==> config.mk <==
export PLATFORM = asap7
export DESIGN_NAME = mem_stage
export DESIGN_NICKNAME = d
export VERILOG_FILES = /design/src/rtl/mem_stage.sv
export SDC_FILE = /design/constraint.sdc
export NUM_CORES = 1
export LEC_CHECK = 0
export BUFFER_PORTS_ARGS = -buffer_cell BUFx2_ASAP7_75t_R
export CAP_MARGIN = 20
export CORE_UTILIZATION = 52
export CORNER = TC
export CTS_CLUSTER_SIZE = 12
export DETAILED_ROUTE_END_ITERATION = 8
export MAX_ROUTING_LAYER = M5
export PLACE_DENSITY = 0.89
export SYNTH_ARGS = -nofsm -noshare
export SYNTH_HDL_FRONTEND = slang
export SYNTH_SLANG_ARGS = --single-unit
==> constraint.sdc <==
# times in ps, capacitances in fF
create_clock -name clk -period 410 [get_ports clk]
set_input_delay 102.5 -clock clk [delete_from_list [all_inputs] [get_ports clk]]
set_output_delay 102.5 -clock clk [all_outputs]
set_load 1 [all_outputs]
==> src/rtl/mem_stage.sv <==
// mem_stage: memory-access pipeline stage downstream of the EX/MEM latch.
//
// Consumes the latched ALU result, branch target, store data, rd and control
// signals, runs a req/ack transaction to data memory with a timeout, resolves
// branches and registers results into the MEM/WB outputs.
//
// Ports
//   clk, reset (async, active-low)
//   EX/MEM side : in_valid, br, br_cond, alu_cond, alu, adder, writedata, rd,
//                 signals ([0] mem_read, [1] mem_write, [2] reg_write,
//                 [3] mem_to_reg, [10:4] pass-through)
//   dmem side   : dmem_req, dmem_we, dmem_addr, dmem_wdata (out),
//                 dmem_ack, dmem_rdata (in)
//   hazard/pc   : stall, pc_src, br_target (combinational), flush (registered)
//   MEM/WB side : wb_valid, wb_alu, wb_rdata, wb_rd, wb_signals, mem_err
module mem_stage #(
  parameter int DATA_W      = 32,
  parameter int TIMEOUT_CYC = 16
) (
  input  logic              clk,
  input  logic              reset,
  input  logic              in_valid,
  input  logic [3:0]        br,
  input  logic [3:0]        br_cond,
  input  logic [3:0]        alu_cond,
  input  logic [DATA_W-1:0] alu,
  input  logic [DATA_W-1:0] adder,
  input  logic [DATA_W-1:0] writedata,
  input  logic [3:0]        rd,
  input  logic [10:0]       signals,
  output logic              dmem_req,
  output logic              dmem_we,
  output logic [DATA_W-1:0] dmem_addr,
  output logic [DATA_W-1:0] dmem_wdata,
  input  logic              dmem_ack,
  input  logic [DATA_W-1:0] dmem_rdata,
  output logic              stall,
  output logic              pc_src,
  output logic [DATA_W-1:0] br_target,
  output logic              flush,
  output logic              wb_valid,
  output logic [DATA_W-1:0] wb_alu,
  output logic [DATA_W-1:0] wb_rdata,
  output logic [3:0]        wb_rd,
  output logic [10:0]       wb_signals,
  output logic              mem_err
);

  localparam int CW = (TIMEOUT_CYC > 2) ? $clog2(TIMEOUT_CYC) : 1;
  localparam logic [CW-1:0] LAST_CNT = CW'(TIMEOUT_CYC - 1);

  typedef enum logic {S_IDLE, S_WAIT} state_t;

  state_t              r_state;
  logic [CW-1:0]       r_cnt;
  logic [DATA_W-1:0]   r_cap_alu;
  logic [3:0]          r_cap_rd;
  logic [10:0]         r_cap_sig;

  logic w_mem_op;
  logic w_timeout;
  logic w_taken;
  logic w_cap_read;

  assign w_mem_op  = in_valid & (signals[0] | signals[1]);
  assign w_timeout = (r_state == S_WAIT) & (r_cnt == LAST_CNT) & ~dmem_ack;
  // A request with both read and write set is a write, so it returns no data.
  assign w_cap_read = r_cap_sig[0] & ~r_cap_sig[1];

  // Branches resolve only for non-memory instructions accepted in IDLE.
  assign w_taken = (r_state == S_IDLE) & in_valid & ~w_mem_op &
                   ((br == 4'b0001) | ((br == 4'b0010) & (|(br_cond & alu_cond))));

  assign pc_src    = w_taken;
  assign br_target = adder;

  // Stall is masked while reset is held so upstream is released immediately
  // even though it may still be presenting the abandoned memory instruction.
  assign stall = reset & (((r_state == S_IDLE) & w_mem_op) |
                          ((r_state == S_WAIT) & ~dmem_ack & ~w_timeout));

  always_ff @(posedge clk or negedge reset) begin
    if (!reset) begin
      r_state    <= S_IDLE;
      r_cnt      <= '0;
      r_cap_alu  <= '0;
      r_cap_rd   <= '0;
      r_cap_sig  <= '0;
      dmem_req   <= 1'b0;
      dmem_we    <= 1'b0;
      dmem_addr  <= '0;
      dmem_wdata <= '0;
      flush      <= 1'b0;
      wb_valid   <= 1'b0;
      wb_alu     <= '0;
      wb_rdata   <= '0;
      wb_rd      <= '0;
      wb_signals <= '0;
      mem_err    <= 1'b0;
    end else begin
      flush   <= 1'b0;
      mem_err <= 1'b0;
      case (r_state)
        S_IDLE: begin
          if (w_mem_op) begin
            r_state    <= S_WAIT;
            r_cnt      <= '0;
            dmem_req   <= 1'b1;
            dmem_we    <= signals[1];
            dmem_addr  <= alu;
            dmem_wdata <= writedata;
            r_cap_alu  <= alu;
            r_cap_rd   <= rd;
            r_cap_sig  <= signals;
            wb_valid   <= 1'b0;
          end else begin
            wb_valid   <= in_valid;
            wb_alu     <= alu;
            wb_rdata   <= '0;
            wb_rd      <= rd;
            wb_signals <= signals;
            flush      <= w_taken;
          end
        end
        S_WAIT: begin
          // Ack takes priority over a timeout landing in the same cycle.
          if (dmem_ack || (r_cnt == LAST_CNT)) begin
            r_state    <= S_IDLE;
            r_cnt      <= '0;
            dmem_req   <= 1'b0;
            dmem_we    <= 1'b0;
            dmem_addr  <= '0;
            dmem_wdata <= '0;
            wb_valid   <= 1'b1;
            wb_alu     <= r_cap_alu;
            wb_rd      <= r_cap_rd;
            if (dmem_ack) begin
              wb_rdata   <= w_cap_read ? dmem_rdata : '0;
              wb_signals <= r_cap_sig;
            end else begin
              // Abandoned access: suppress the register write-back.
              wb_rdata   <= '0;
              wb_signals <= {r_cap_sig[10:3], 1'b0, r_cap_sig[1:0]};
              mem_err    <= 1'b1;
            end
          end else begin
            r_cnt    <= r_cnt + {{(CW-1){1'b0}}, 1'b1};
            wb_valid <= 1'b0;
          end
        end
        default: r_state <= S_IDLE;
      endcase
    end
  end

endmodule

# Word level (Yosys, flattened, before mapping)
# Cells that the tools add are included.
# word_totals
ff_bits,200
# op_classes
eq_ne,6
reduce_logical,5
bitwise,21
mux,39
add_sub_neg,1
# ops
op,n
two-way mux 32 bit,9
one-hot mux 32 bit (2 select lines),4
two-way mux 11 bit,2
one-hot mux 11 bit (2 select lines),1
two-way mux 4 bit,4
one-hot mux 4 bit (2 select lines),2
AND 1 bit,12
two-way mux 1 bit,12
one-hot mux 1 bit (2 select lines),4
AND reduction 2 bit,3
inverter 1 bit,5
"adder 4 x 1 -> 4 bit, second input constant",1
AND 4 bit,1
"equality test 4 x 1 -> 1 bit, second input constant",1
"equality test 4 x 2 -> 1 bit, second input constant",1
"equality test 4 bit, second input constant",1
"!= test 2 bit, second input constant",2
OR reduction 4 bit,1
two-way mux 3 bit,1
bitwise OR 1 bit,3
"!= test 2 x 1 -> 1 bit, second input constant",1
logical OR 1 bit,1

# Longest topological paths before layout
# Gate-level depths: netlist of the first run.
# depth
depth_word,7
ltp_mapped,8
depth_no_buf,5

# Worst setup path before layout of the first run
# OpenSTA, ideal clock, no wires.
# synth_timing
path_kind,input to output
start,input in_valid
end,output stall
path_stages,6
setup_slack_ps,56.5
arrival_time_ps,251.0
path_cell_list,OA211x2 -> BUFx6f -> AOI21x1 -> INVx2 -> BUFx3 -> AND2x2
# synth_between
elab_chain_len,4
# synth_rtl
item,line,text
"start, declared",22,"input logic in_valid,"
AND 1 bit,65,assign w_mem_op = in_valid & (signals[0] | signals[1]);
AND 1 bit,79,assign stall = reset & (((r_state == S_IDLE) & w_mem_op) |
bitwise OR 1 bit,79,
AND 1 bit,79,
"end, declared",37,"output logic stall,"
# Every way passes these cells.

# Worst setup path after layout of the first run
# layout_timing
start,register r_state
end,output stall
# layout_between
elab_chain_len,6
elab_cells_between_ends,9
classes_between,bitwise: 9
# layout_rtl
item,line,text
"start, declared",54,state_t r_state;
"start signal, assigned",84,r_state <= S_IDLE;
"start signal, assigned",106,r_state <= S_WAIT;
"start signal, assigned",128,r_state <= S_IDLE;
AND 1 bit (2 in a row),66,assign w_timeout = (r_state == S_WAIT) & (r_cnt == LAST_CNT) & ~dmem_ack;
inverter 1 bit,80,((r_state == S_WAIT) & ~dmem_ack & ~w_timeout));
AND 1 bit,80,
bitwise OR 1 bit *,79,
AND 1 bit *,79,
# Mark *: on every way between the ends. The rest lies on a longest branch, timed or not.

==> results of run 1 <==
cells by family (layout without fill, tap and decap cells):
kind of cell,after synthesis,after routing,share of synthesized area (%)
AOI/OAI and AO/OA,254,254,23.7
xor gates and xnor gates,1,1,0.125
DFF,200,200,58.9
other,1,200,0.0340
and+or+nand+nor,105,105,7.18
buffers and inverters,238,476,10.1
cell type report:
class                      count  share of cell area [%]
clock inverter                12                    1.51
tap                          114                    2.04
tie                          200                    5.38
inverter                     158                    4.26
timing repair buffer         286                    13.4
clock buffer                  20                    2.28
multi-input combinational    360                    24.5
sequential                   200                    46.6
sequential cells by signal, summed over array words and instances, names as in the netlist:
signal,count
wb_signals,11
wb_rd,4
r_state,1
r_cap_sig,11
dmem_addr,32
dmem_req,1
r_cap_alu,32
flush,1
dmem_we,1
wb_rdata,32
r_cap_rd,4
wb_alu,32
wb_valid,1
mem_err,1
dmem_wdata,32
r_cnt,4
routing by layer:
layer	up-vias	GRT usage [%]	routed length [µm]
M4	207	2.83	325
M2	4916	25.4	980
M5	0	4.12	155
M6	0	-	0
M7	-	-	0
M1	3204	-	-
M3	741	19.0	1270
Yosys cell counts:
cell type,count,share of area [%]
AO22x1,37,3.8
TIEHIx1,1,0.034
DFFASRHQNx1,200,59
AO32x1,1,0.091
AO22x2,29,3.3
OAI21x1,68,6.2
AO21x1,18,1.2
XOR2x2,1,0.12
AND4x1,2,0.16
INVx1,157,5.3
NOR2x1,15,1.0
AND3x1,3,0.20
OA211x2,48,4.3
AND2x2,2,0.14
INVx2,1,0.045
OR3x1,3,0.20
BUFx2,70,4.0
BUFx3,9,0.61
NAND2x1,78,5.3
OA21x2,2,0.16
AOI21x1,49,4.4
OR4x1,2,0.16
BUFx6f,1,0.11
AOI22x1,1,0.11
AO221x1,1,0.11
how the worst min path moves through the flow:
| stage | startpoint | to | slack, ps | cells after the start |
|---|---|---|---|---|
| global route | reset | r_cap_alu[23]$_DFFE_PN0P_ | 0.1 | 1 |
| global placement | r_cap_alu[9]$_DFFE_PN0P_ | r_cap_alu[9]$_DFFE_PN0P_ | 56 | 1 |
| CTS | reset | r_cap_alu[23]$_DFFE_PN0P_ | 5 | 1 |
| finish | reset | r_cap_alu[23]$_DFFE_PN0P_ | 7 | 1 |
| detailed placement | r_cap_alu[3]$_DFFE_PN0P_ | r_cap_alu[3]$_DFFE_PN0P_ | 56 | 1 |
| floorplan | r_cap_alu[30]$_DFFE_PN0P_ | r_cap_alu[30]$_DFFE_PN0P_ | 54 | 1 |
critical path: cells and delay by family (launching register included):
kind | cells | cell delay, ps
buffers and inverters | 2 | 32
DFF | 1 | 76
AOI/OAI and AO/OA | 2 | 81
and+or+nand+nor | 1 | 19
where the power goes:
part	internal [W]	total, W	switching [W]	leakage, nW
registers	0.000609	0.000688	0.0000789	33.2
logic	0.000200	0.000426	0.000226	58.9
clock network	0.000208	0.000443	0.000235	7.46
total	0.00102	0.00156	0.000540	99.5
per-stage QoR:
step                      hold slack (ps)  instances
final                                6.66       1350
after global routing                0.107       1350
after CTS                            4.98       1349
after detailed placement             55.9       1317
after global placement               55.6       1317
after floorplan                      54.1        998
==> results.ini, run 1 <==
[status]
status=finished clean

[final_layout]
final_area_um2=163
post-route-util_pct=67.5
final_common_cell=BUFx2
multiInputGateArea_um2=39.9
nets=1382
regArea_um2=75.8
antenna_cells=0
final_cell_mix=BUFx2 (277), DFFASRHQNx1 (200), TIEHIx1 (200), INVx1 (157), NAND2x1 (78)
area_growth_pct=26.4
n_fill_cell=1226
drive_gt1_share_pct=32.5

[clocking]
cts_buffers=17
cts.htree.levels=4
ctsResizeCount=0
cts_setup_buffers=0
cts.clk_slew.worst_paths_ps=21
cts_root_buffer=BUFx4
clkLatencyLatePin_ps=86
clock-sinks=200
clock_path_buffers=2
ctsHoldBuffers=0
cts_tree=done

[sta]
relSlewSlack_pct=21.0
fin_ws_ps=13.7
finClkSkew_ps=6.07
setup_tns_ps=0
rsz0062_at_grt=false
final_max_slew_viol_count=0
tightest_slew_ps=253
fin_crit_ps=396
min_period_over_period_pct=96.7
hold_viol=0
max_freq_ghz=2.52
final-setup-viol-count=0

[job]
maxCapViolations=0

[setup_path]
reg2reg_from=r_state$_DFF_PN0_
r2r_slack_ps=61
path_max_fanout=4
startpoint=r_state$_DFF_PN0_
path_cells=OA211x2 -> AOI21x1 -> INVx3 -> AND2x2 -> BUFx2
critical-path-max-stage-delay_ps=76
cp-end-kind=primary output
crit_end=stall
cpMaxStageDelayCell=DFFASRHQNx1
r2r_end=r_cap_alu[30]$_DFFE_PN0P_
critical_path_required_ps=308
startpoint_type=flip-flop
rr_worst_depth=4
arrival_ps=294
crit_type=flip-flop to primary output

[drt]
drt_drc_violations_left=0
antenna_left=0
first_pass_iters=3
vias=9068
routed_wl_um=2730
post_drt_wl_per_cell_um=2.02
dr.first_iter.drc_count=239
avgViaCountPerCell=6.72

[global_routing]
grt_max_degree=136
gr-usage-all-layers_pct=13.5
grt_pass1_vias=8281
grt_overflow=0
grt_pass1_wl_um=4260

[placed_design]
numPortBuffers=276
gp_congestion=0.592
place_hpwl_um=1940
postPlaceCellArea_um2=156
place_ws_ps=59.0

[yosys]
yosys_warnings=1
synth.avg_cell_area_um2=0.161
synthCells=799
synth_seq_area_share_pct=58.9
synth_seq_cells=200
ys_types=25
syn_area_um2=129

[die]
die_area_um2=314
dieHeight_um=17.7
io_pins=341
start_util_pct=53.4
rows=57
die_x_um=17.7
core_um2=241

[power]
irDropWorstVdd_v=0.00400
p_per_area_mw_per_mm2=9570
total_leakage_power_nw=99.5
power.total_w=0.00156

[min_path]
hold_path.class=input pin to async pin

No activity file was read; power rests on OpenSTA's default activity.
==> inputs of run 2 (changes only) <==
--- a/config.mk
+++ b/config.mk
@@ -7,11 +7,12 @@
 export LEC_CHECK = 0
 export BUFFER_PORTS_ARGS = -buffer_cell BUFx2_ASAP7_75t_R
 export CAP_MARGIN = 20
-export CORE_UTILIZATION = 52
+export CELL_PAD_IN_SITES_DETAIL_PLACEMENT = 1
+export CELL_PAD_IN_SITES_GLOBAL_PLACEMENT = 1
+export CORE_UTILIZATION = 41
 export CORNER = TC
 export CTS_CLUSTER_SIZE = 12
 export DETAILED_ROUTE_END_ITERATION = 8
-export MAX_ROUTING_LAYER = M5
 export PLACE_DENSITY = 0.89
 export SYNTH_ARGS = -nofsm -noshare
 export SYNTH_HDL_FRONTEND = slang
==> results.ini, run 2 (same netlist as run 1, synthesis figures left out) <==
[status]
status=finished clean

[power]
irDropWorstVdd_v=0.00348  ; -13%
total_leakage_power_nw=99.2  ; -0.37%
p_per_area_mw_per_mm2=9620  ; +0.51%

[sta]
tightest_slew_ps=279  ; +26.5 ps
rsz0062_at_grt=false
max_freq_ghz=2.52  ; -0.14%
final-setup-viol-count=0  ; unchanged
hold_viol=0  ; unchanged
fin_crit_ps=397  ; +0.543 ps
final_max_slew_viol_count=0  ; unchanged
finClkSkew_ps=5.95  ; -0.115 ps
setup_tns_ps=0  ; unchanged
min_period_over_period_pct=96.8  ; +0.13 points
relSlewSlack_pct=12.7  ; -8.3 points

[final_layout]
area_growth_pct=26.5  ; about the same
drive_gt1_share_pct=32.7  ; +0.16 points
final_cell_mix=BUFx2 (275), DFFASRHQNx1 (200), TIEHIx1 (200), INVx1 (157), NAND2x1 (78)
antenna_cells=0  ; unchanged
nets=1385  ; +0.22%
final_common_cell=BUFx2
stdcell_count=1369  ; +1.4%

[clocking]
cts_buffers=17  ; unchanged
cts_tree=done
cts.htree.levels=4  ; unchanged
clock-sinks=200  ; unchanged
cts.clk_slew.worst_paths_ps=20  ; about the same
clock_path_buffers=2  ; unchanged
cts_root_buffer=BUFx4
clkLatencyLatePin_ps=86  ; about the same

[global_routing]
grt_pass1_vias=8600  ; +3.9%
grt_overflow=0  ; unchanged
grt_pass1_wl_um=4690  ; +10%
gr-usage-all-layers_pct=9.47  ; -4.0 points
grt_max_degree=125  ; -8.1%

[die]
die_x_um=19.7  ; +11%
start_util_pct=41.5  ; -12 points
dieHeight_um=19.7  ; +11%
io_pins=341  ; unchanged
die_area_um2=389  ; +24%
rows=65  ; +14%
core_um2=310  ; +29%

[setup_path]
cpMaxStageDelayCell=DFFASRHQNx1
critical_path_required_ps=308  ; about the same
startpoint_type=flip-flop
cp-end-kind=primary output
critical-path-max-stage-delay_ps=71  ; -5 ps
arrival_ps=294  ; about the same
path_max_fanout=5  ; +1
path_cells=OR4x2 -> AOI21x1 -> INVx3 -> AND2x2 -> BUFx2
crit_type=flip-flop to primary output

[drt]
vias=9105  ; +0.41%
routed_wl_um=3040  ; +11%
avgViaCountPerCell=6.65  ; -0.99%
antenna_left=0  ; unchanged
post_drt_wl_per_cell_um=2.22  ; +9.9%
dr.first_iter.drc_count=342  ; +43%
first_pass_iters=4  ; +1
drt_drc_violations_left=0  ; unchanged

[min_path]
hold_path.class=input pin to async pin

[job]
maxCapViolations=0  ; unchanged

[placed_design]
place_hpwl_um=2170  ; +11%
numPortBuffers=276  ; unchanged
dp_cells=1334  ; +1.3%
gp_congestion=0.560  ; -5.3%

run 2: area by class of cell:
| class | instances | area [µm²] |
|---|---|---|
| clock buffer | 20 | 3.92 |
| fill | 2074 | 147 |
| clock inverter | 12 | 2.14 |
| tie | 200 | 8.75 |
| sequential | 200 | 75.8 |
| tap | 130 | 3.79 |
| inverter | 158 | 6.94 |
| timing repair buffer | 289 | 21.6 |
| multi-input combinational | 360 | 39.9 |
run 2: worst max-delay path: cells and delay by family, from the launching register on:
kind                   cells  cell delay, ps
and+or+nand+nor            2              79
DFF                        1              71
buffers and inverters      2              33
AOI/OAI and AO/OA          1              24
run 2: final timing paths:
path	start	endpoint	slack [ps]	cells after the start
max	r_cnt[0]$_DFFE_PN0P_	stall	13	5
min in group clk	dmem_rdata[12]	wb_rdata[12]$_DFFE_PN0P_	34	2
max in group asynchronous	reset	dmem_wdata[2]$_DFFE_PN0P_	215	2
min	reset	dmem_addr[22]$_DFFE_PN0P_	15	1
max reg2reg	r_state$_DFF_PN0_	r_cap_alu[13]$_DFFE_PN0P_	76	4
min reg2reg	r_cap_alu[9]$_DFFE_PN0P_	r_cap_alu[9]$_DFFE_PN0P_	56	1
run 2: through the flow:
step	area, µm²	utilization (%)	total power, W	worst slack [ps]	hold slack (ps)
finish	163	52.6	0.00157	13.2	14.6
global route	163	52.6	0.00162	0.289	9.58
CTS	163	52.5	0.00158	0.860	18.1
detailed placement	157	50.5	0.00113	52.9	56.6
global placement	157	50.5	0.00112	53.2	55.5
floorplan	137	-	0.000971	56.5	54.1
run 2: report_power, final:
part           leakage [nW]  internal, W  total (W)  switching, W
combinational          58.6     0.000200   0.000431      0.000231
clock                  7.45     0.000216   0.000448      0.000232
sequential             33.2     0.000609   0.000687     0.0000779
total                  99.2      0.00103    0.00157      0.000541
run 2: routing by layer:
layer | GRT usage (%) | wire, µm | vias to the layer above
M5 | 3.21 | 171 | 12
M7 | 0 | 0 | -
M6 | 0.0980 | 1 | 0
M2 | 21.5 | 1080 | 5114
M4 | 3.40 | 344 | 200
M3 | 18.6 | 1450 | 569
M1 | - | - | 3210
run 2: what timing repair did:
item,CTS,global route
endpoints found under the setup margin,1,1
hold buffers,0,0
pin swaps,1,0
resized for setup,0,1
setup buffers,1,2
==> inputs of run 3 (changes only) <==
--- a/config.mk
+++ b/config.mk
@@ -9,11 +9,12 @@
 export CAP_MARGIN = 20
 export CELL_PAD_IN_SITES_DETAIL_PLACEMENT = 1
 export CELL_PAD_IN_SITES_GLOBAL_PLACEMENT = 1
-export CORE_UTILIZATION = 41
+export CORE_UTILIZATION = 42
 export CORNER = TC
+export CTS_BUF_LIST = BUFx2_ASAP7_75t_R BUFx4_ASAP7_75t_R BUFx8_ASAP7_75t_R
 export CTS_CLUSTER_SIZE = 12
 export DETAILED_ROUTE_END_ITERATION = 8
-export PLACE_DENSITY = 0.89
+export PLACE_DENSITY = 0.91
 export SYNTH_ARGS = -nofsm -noshare
 export SYNTH_HDL_FRONTEND = slang
 export SYNTH_SLANG_ARGS = --single-unit
==> constraint.sdc (replaced) <==
# times in ps, capacitances in fF
create_clock -name clk -period 370 [get_ports clk]
set_input_delay 92.5 -clock clk [delete_from_list [all_inputs] [get_ports clk]]
set_output_delay 92.5 -clock clk [all_outputs]
set_load 1 [all_outputs]
==> results.ini, run 3 (same netlist as run 1, synthesis figures left out) <==
[setup_path]
cpMaxStageDelayCell=DFFASRHQNx1
cp_top_family=simple AND/OR/NAND/NOR gates
critPathBufInv=2  ; unchanged
critical-path-max-stage-delay_ps=64  ; -6 ps
path_cells=OR4x2 -> AOI21x1 -> INVx3 -> AND2x4 -> BUFx6f
reg2reg_from=r_state$_DFF_PN0_
startpoint=r_cnt[2]$_DFFE_PN0P_
critical_path_required_ps=278  ; -30 ps
cp-end-kind=primary output
path_max_fanout=4  ; -1
startpoint_type=flip-flop
arrival_ps=269  ; -25 ps
crit_type=flip-flop to primary output

[placed_design]
place_hpwl_um=2180  ; +0.44%
place_ws_ps=22.8  ; -30.1 ps
numPortBuffers=276  ; unchanged
postPlaceCellArea_um2=157  ; +0.21%
dp_cells=1335  ; +0.075%
gp_congestion=0.565  ; +0.98%

[drt]
first_pass_iters=3  ; -1
avgViaCountPerCell=6.68  ; +0.39%
antenna_left=0  ; unchanged
post_drt_wl_per_cell_um=2.22  ; +0.21%
vias=9221  ; +1.3%
routed_wl_um=3070  ; +1.1%
dr.first_iter.drc_count=245  ; -28%
drt_drc_violations_left=0  ; unchanged

[die]
io_pins=341  ; unchanged
start_util_pct=42.7  ; +1.2 points
die_x_um=19.5  ; -1.1%
core_um2=301  ; -2.7%
rows=64  ; -1.5%
die_area_um2=381  ; -2.1%
dieHeight_um=19.5  ; -1.1%

[final_layout]
final_area_um2=164  ; +0.86%
final_cell_mix=BUFx2 (276), DFFASRHQNx1 (200), TIEHIx1 (200), INVx1 (157), NAND2x1 (78)
multiInputGateArea_um2=40.1  ; +0.29%
area_growth_pct=27.6
antenna_cells=0  ; unchanged
stdcell_count=1381  ; +0.88%
drive_gt1_share_pct=33.5  ; +0.83 points
regArea_um2=75.8  ; unchanged
n_fill_cell=2036  ; -1.8%
final_common_cell=BUFx2
nets=1399  ; +1.0%

[power]
seqPwrFrac_pct=45.0  ; +1.1 points
comb_power_share_pct=29.2  ; +1.7 points
p_sw_w=0.000597  ; +10%
irDropWorstVdd_v=0.00294  ; -16%
intPower_w=0.00109  ; +6.3%
power_frac_clock_pct=25.7  ; -2.9 points
p_per_area_mw_per_mm2=10300  ; +6.8%
total_leakage_power_nw=101  ; +2.0%
p_sw_share_pct=35.4  ; +0.86 points

[sta]
max_freq_ghz=2.76
hold_viol=0  ; unchanged
final-setup-viol-count=0  ; unchanged
fin_crit_ps=362
rsz0062_at_grt=true
finClkSkew_ps=6.73  ; +0.779 ps
hold_ws_ps=20.3  ; +5.65 ps
min_period_over_period_pct=97.8
tightest_slew_ps=251  ; -28.1 ps
final_max_slew_viol_count=0  ; unchanged
relSlewSlack_pct=21.5  ; +8.8 points
fin_ws_ps=8.06  ; -5.12 ps

[clocking]
cts_buffers=17  ; unchanged
clock-sinks=200  ; unchanged
cts.htree.levels=4  ; unchanged
clock_path_buffers=2  ; unchanged
cts.clk_slew.worst_paths_ps=21  ; about the same
cts_root_buffer=BUFx4
clkLatencyLatePin_ps=83  ; -3 ps
cts_tree=done

[job]
maxCapViolations=0  ; unchanged

[global_routing]
grt_pass1_wl_um=4720  ; +0.62%
grt_max_degree=165  ; +32%
grt_pass1_vias=8717  ; +1.4%
grt_overflow=0  ; unchanged
gr-usage-all-layers_pct=9.62  ; +0.15 points

[status]
status=finished clean

[min_path]
hold_path.class=input pin to async pin

-- run 3: changes by cell type in the layout (fill, tap and decap cells not counted), sizes merged --
cell	change
BUF	+13
INV	+1
-- run 3: final timing paths --
check	slack (ps)	cells after the start	to
min in group clk	27	2	wb_rdata[12]$_DFFE_PN0P_
setup reg to reg	31	5	r_cap_alu[3]$_DFFE_PN0P_
max in group asynchronous	140	5	dmem_req$_DFFE_PN0P_
hold / removal	20	2	r_state$_DFF_PN0_
setup / recovery	8	5	stall
hold reg to reg	55	1	r_cap_alu[1]$_DFFE_PN0P_
-- run 3: final cells by class --
| type | count | area share (%) |
|---|---|---|
| sequential | 200 | 46.1 |
| multi-input combinational | 360 | 24.4 |
| timing repair buffer | 303 | 14.4 |
| tie | 200 | 5.32 |
| inverter | 158 | 4.22 |
| tap | 128 | 2.27 |
| clock buffer | 19 | 1.92 |
| clock inverter | 13 | 1.36 |
-- run 3: layer usage --
layer	global-route usage (%)	wire [µm]	up-vias	part of all wire, %
M1	-	-	3238	-
M2	21.2	1080	5099	35
M3	18.8	1450	670	47
M4	3.65	366	206	12
M5	3.86	180	8	5.9
M6	0.0661	0	0	0
M7	0	0	-	0
-- run 3: timing repair --
action                                  CTS  global route
hold endpoints to repair                  0             2
resized for setup                         7             2
setup buffers                             7             3
hold buffers                              0             1
pin swaps                                 1             2
endpoints found under the setup margin    2             2
gates cloned                              1             1
-- run 3: metrics by stage --
stage	TNS (ps)	utilization [%]	power, W
2_1_floorplan	0	-	0.00108
3_3_place_gp	0	52.0	0.00124
3_5_place_dp	0	52.0	0.00126
4_1_cts	-3.82	54.1	0.00169
5_1_grt	-4.64	54.5	0.00175
6_report	0	54.5	0.00169
-- run 3: power by group through the flow --
stage               Sequential, W  Combinational [W]  Clock [W]
floorplan                0.000761           0.000315          0
global placement         0.000773           0.000470          0
detailed placement       0.000776           0.000479          0
CTS                      0.000761           0.000492   0.000440
global route             0.000768           0.000523   0.000456
finish                   0.000760           0.000493   0.000434
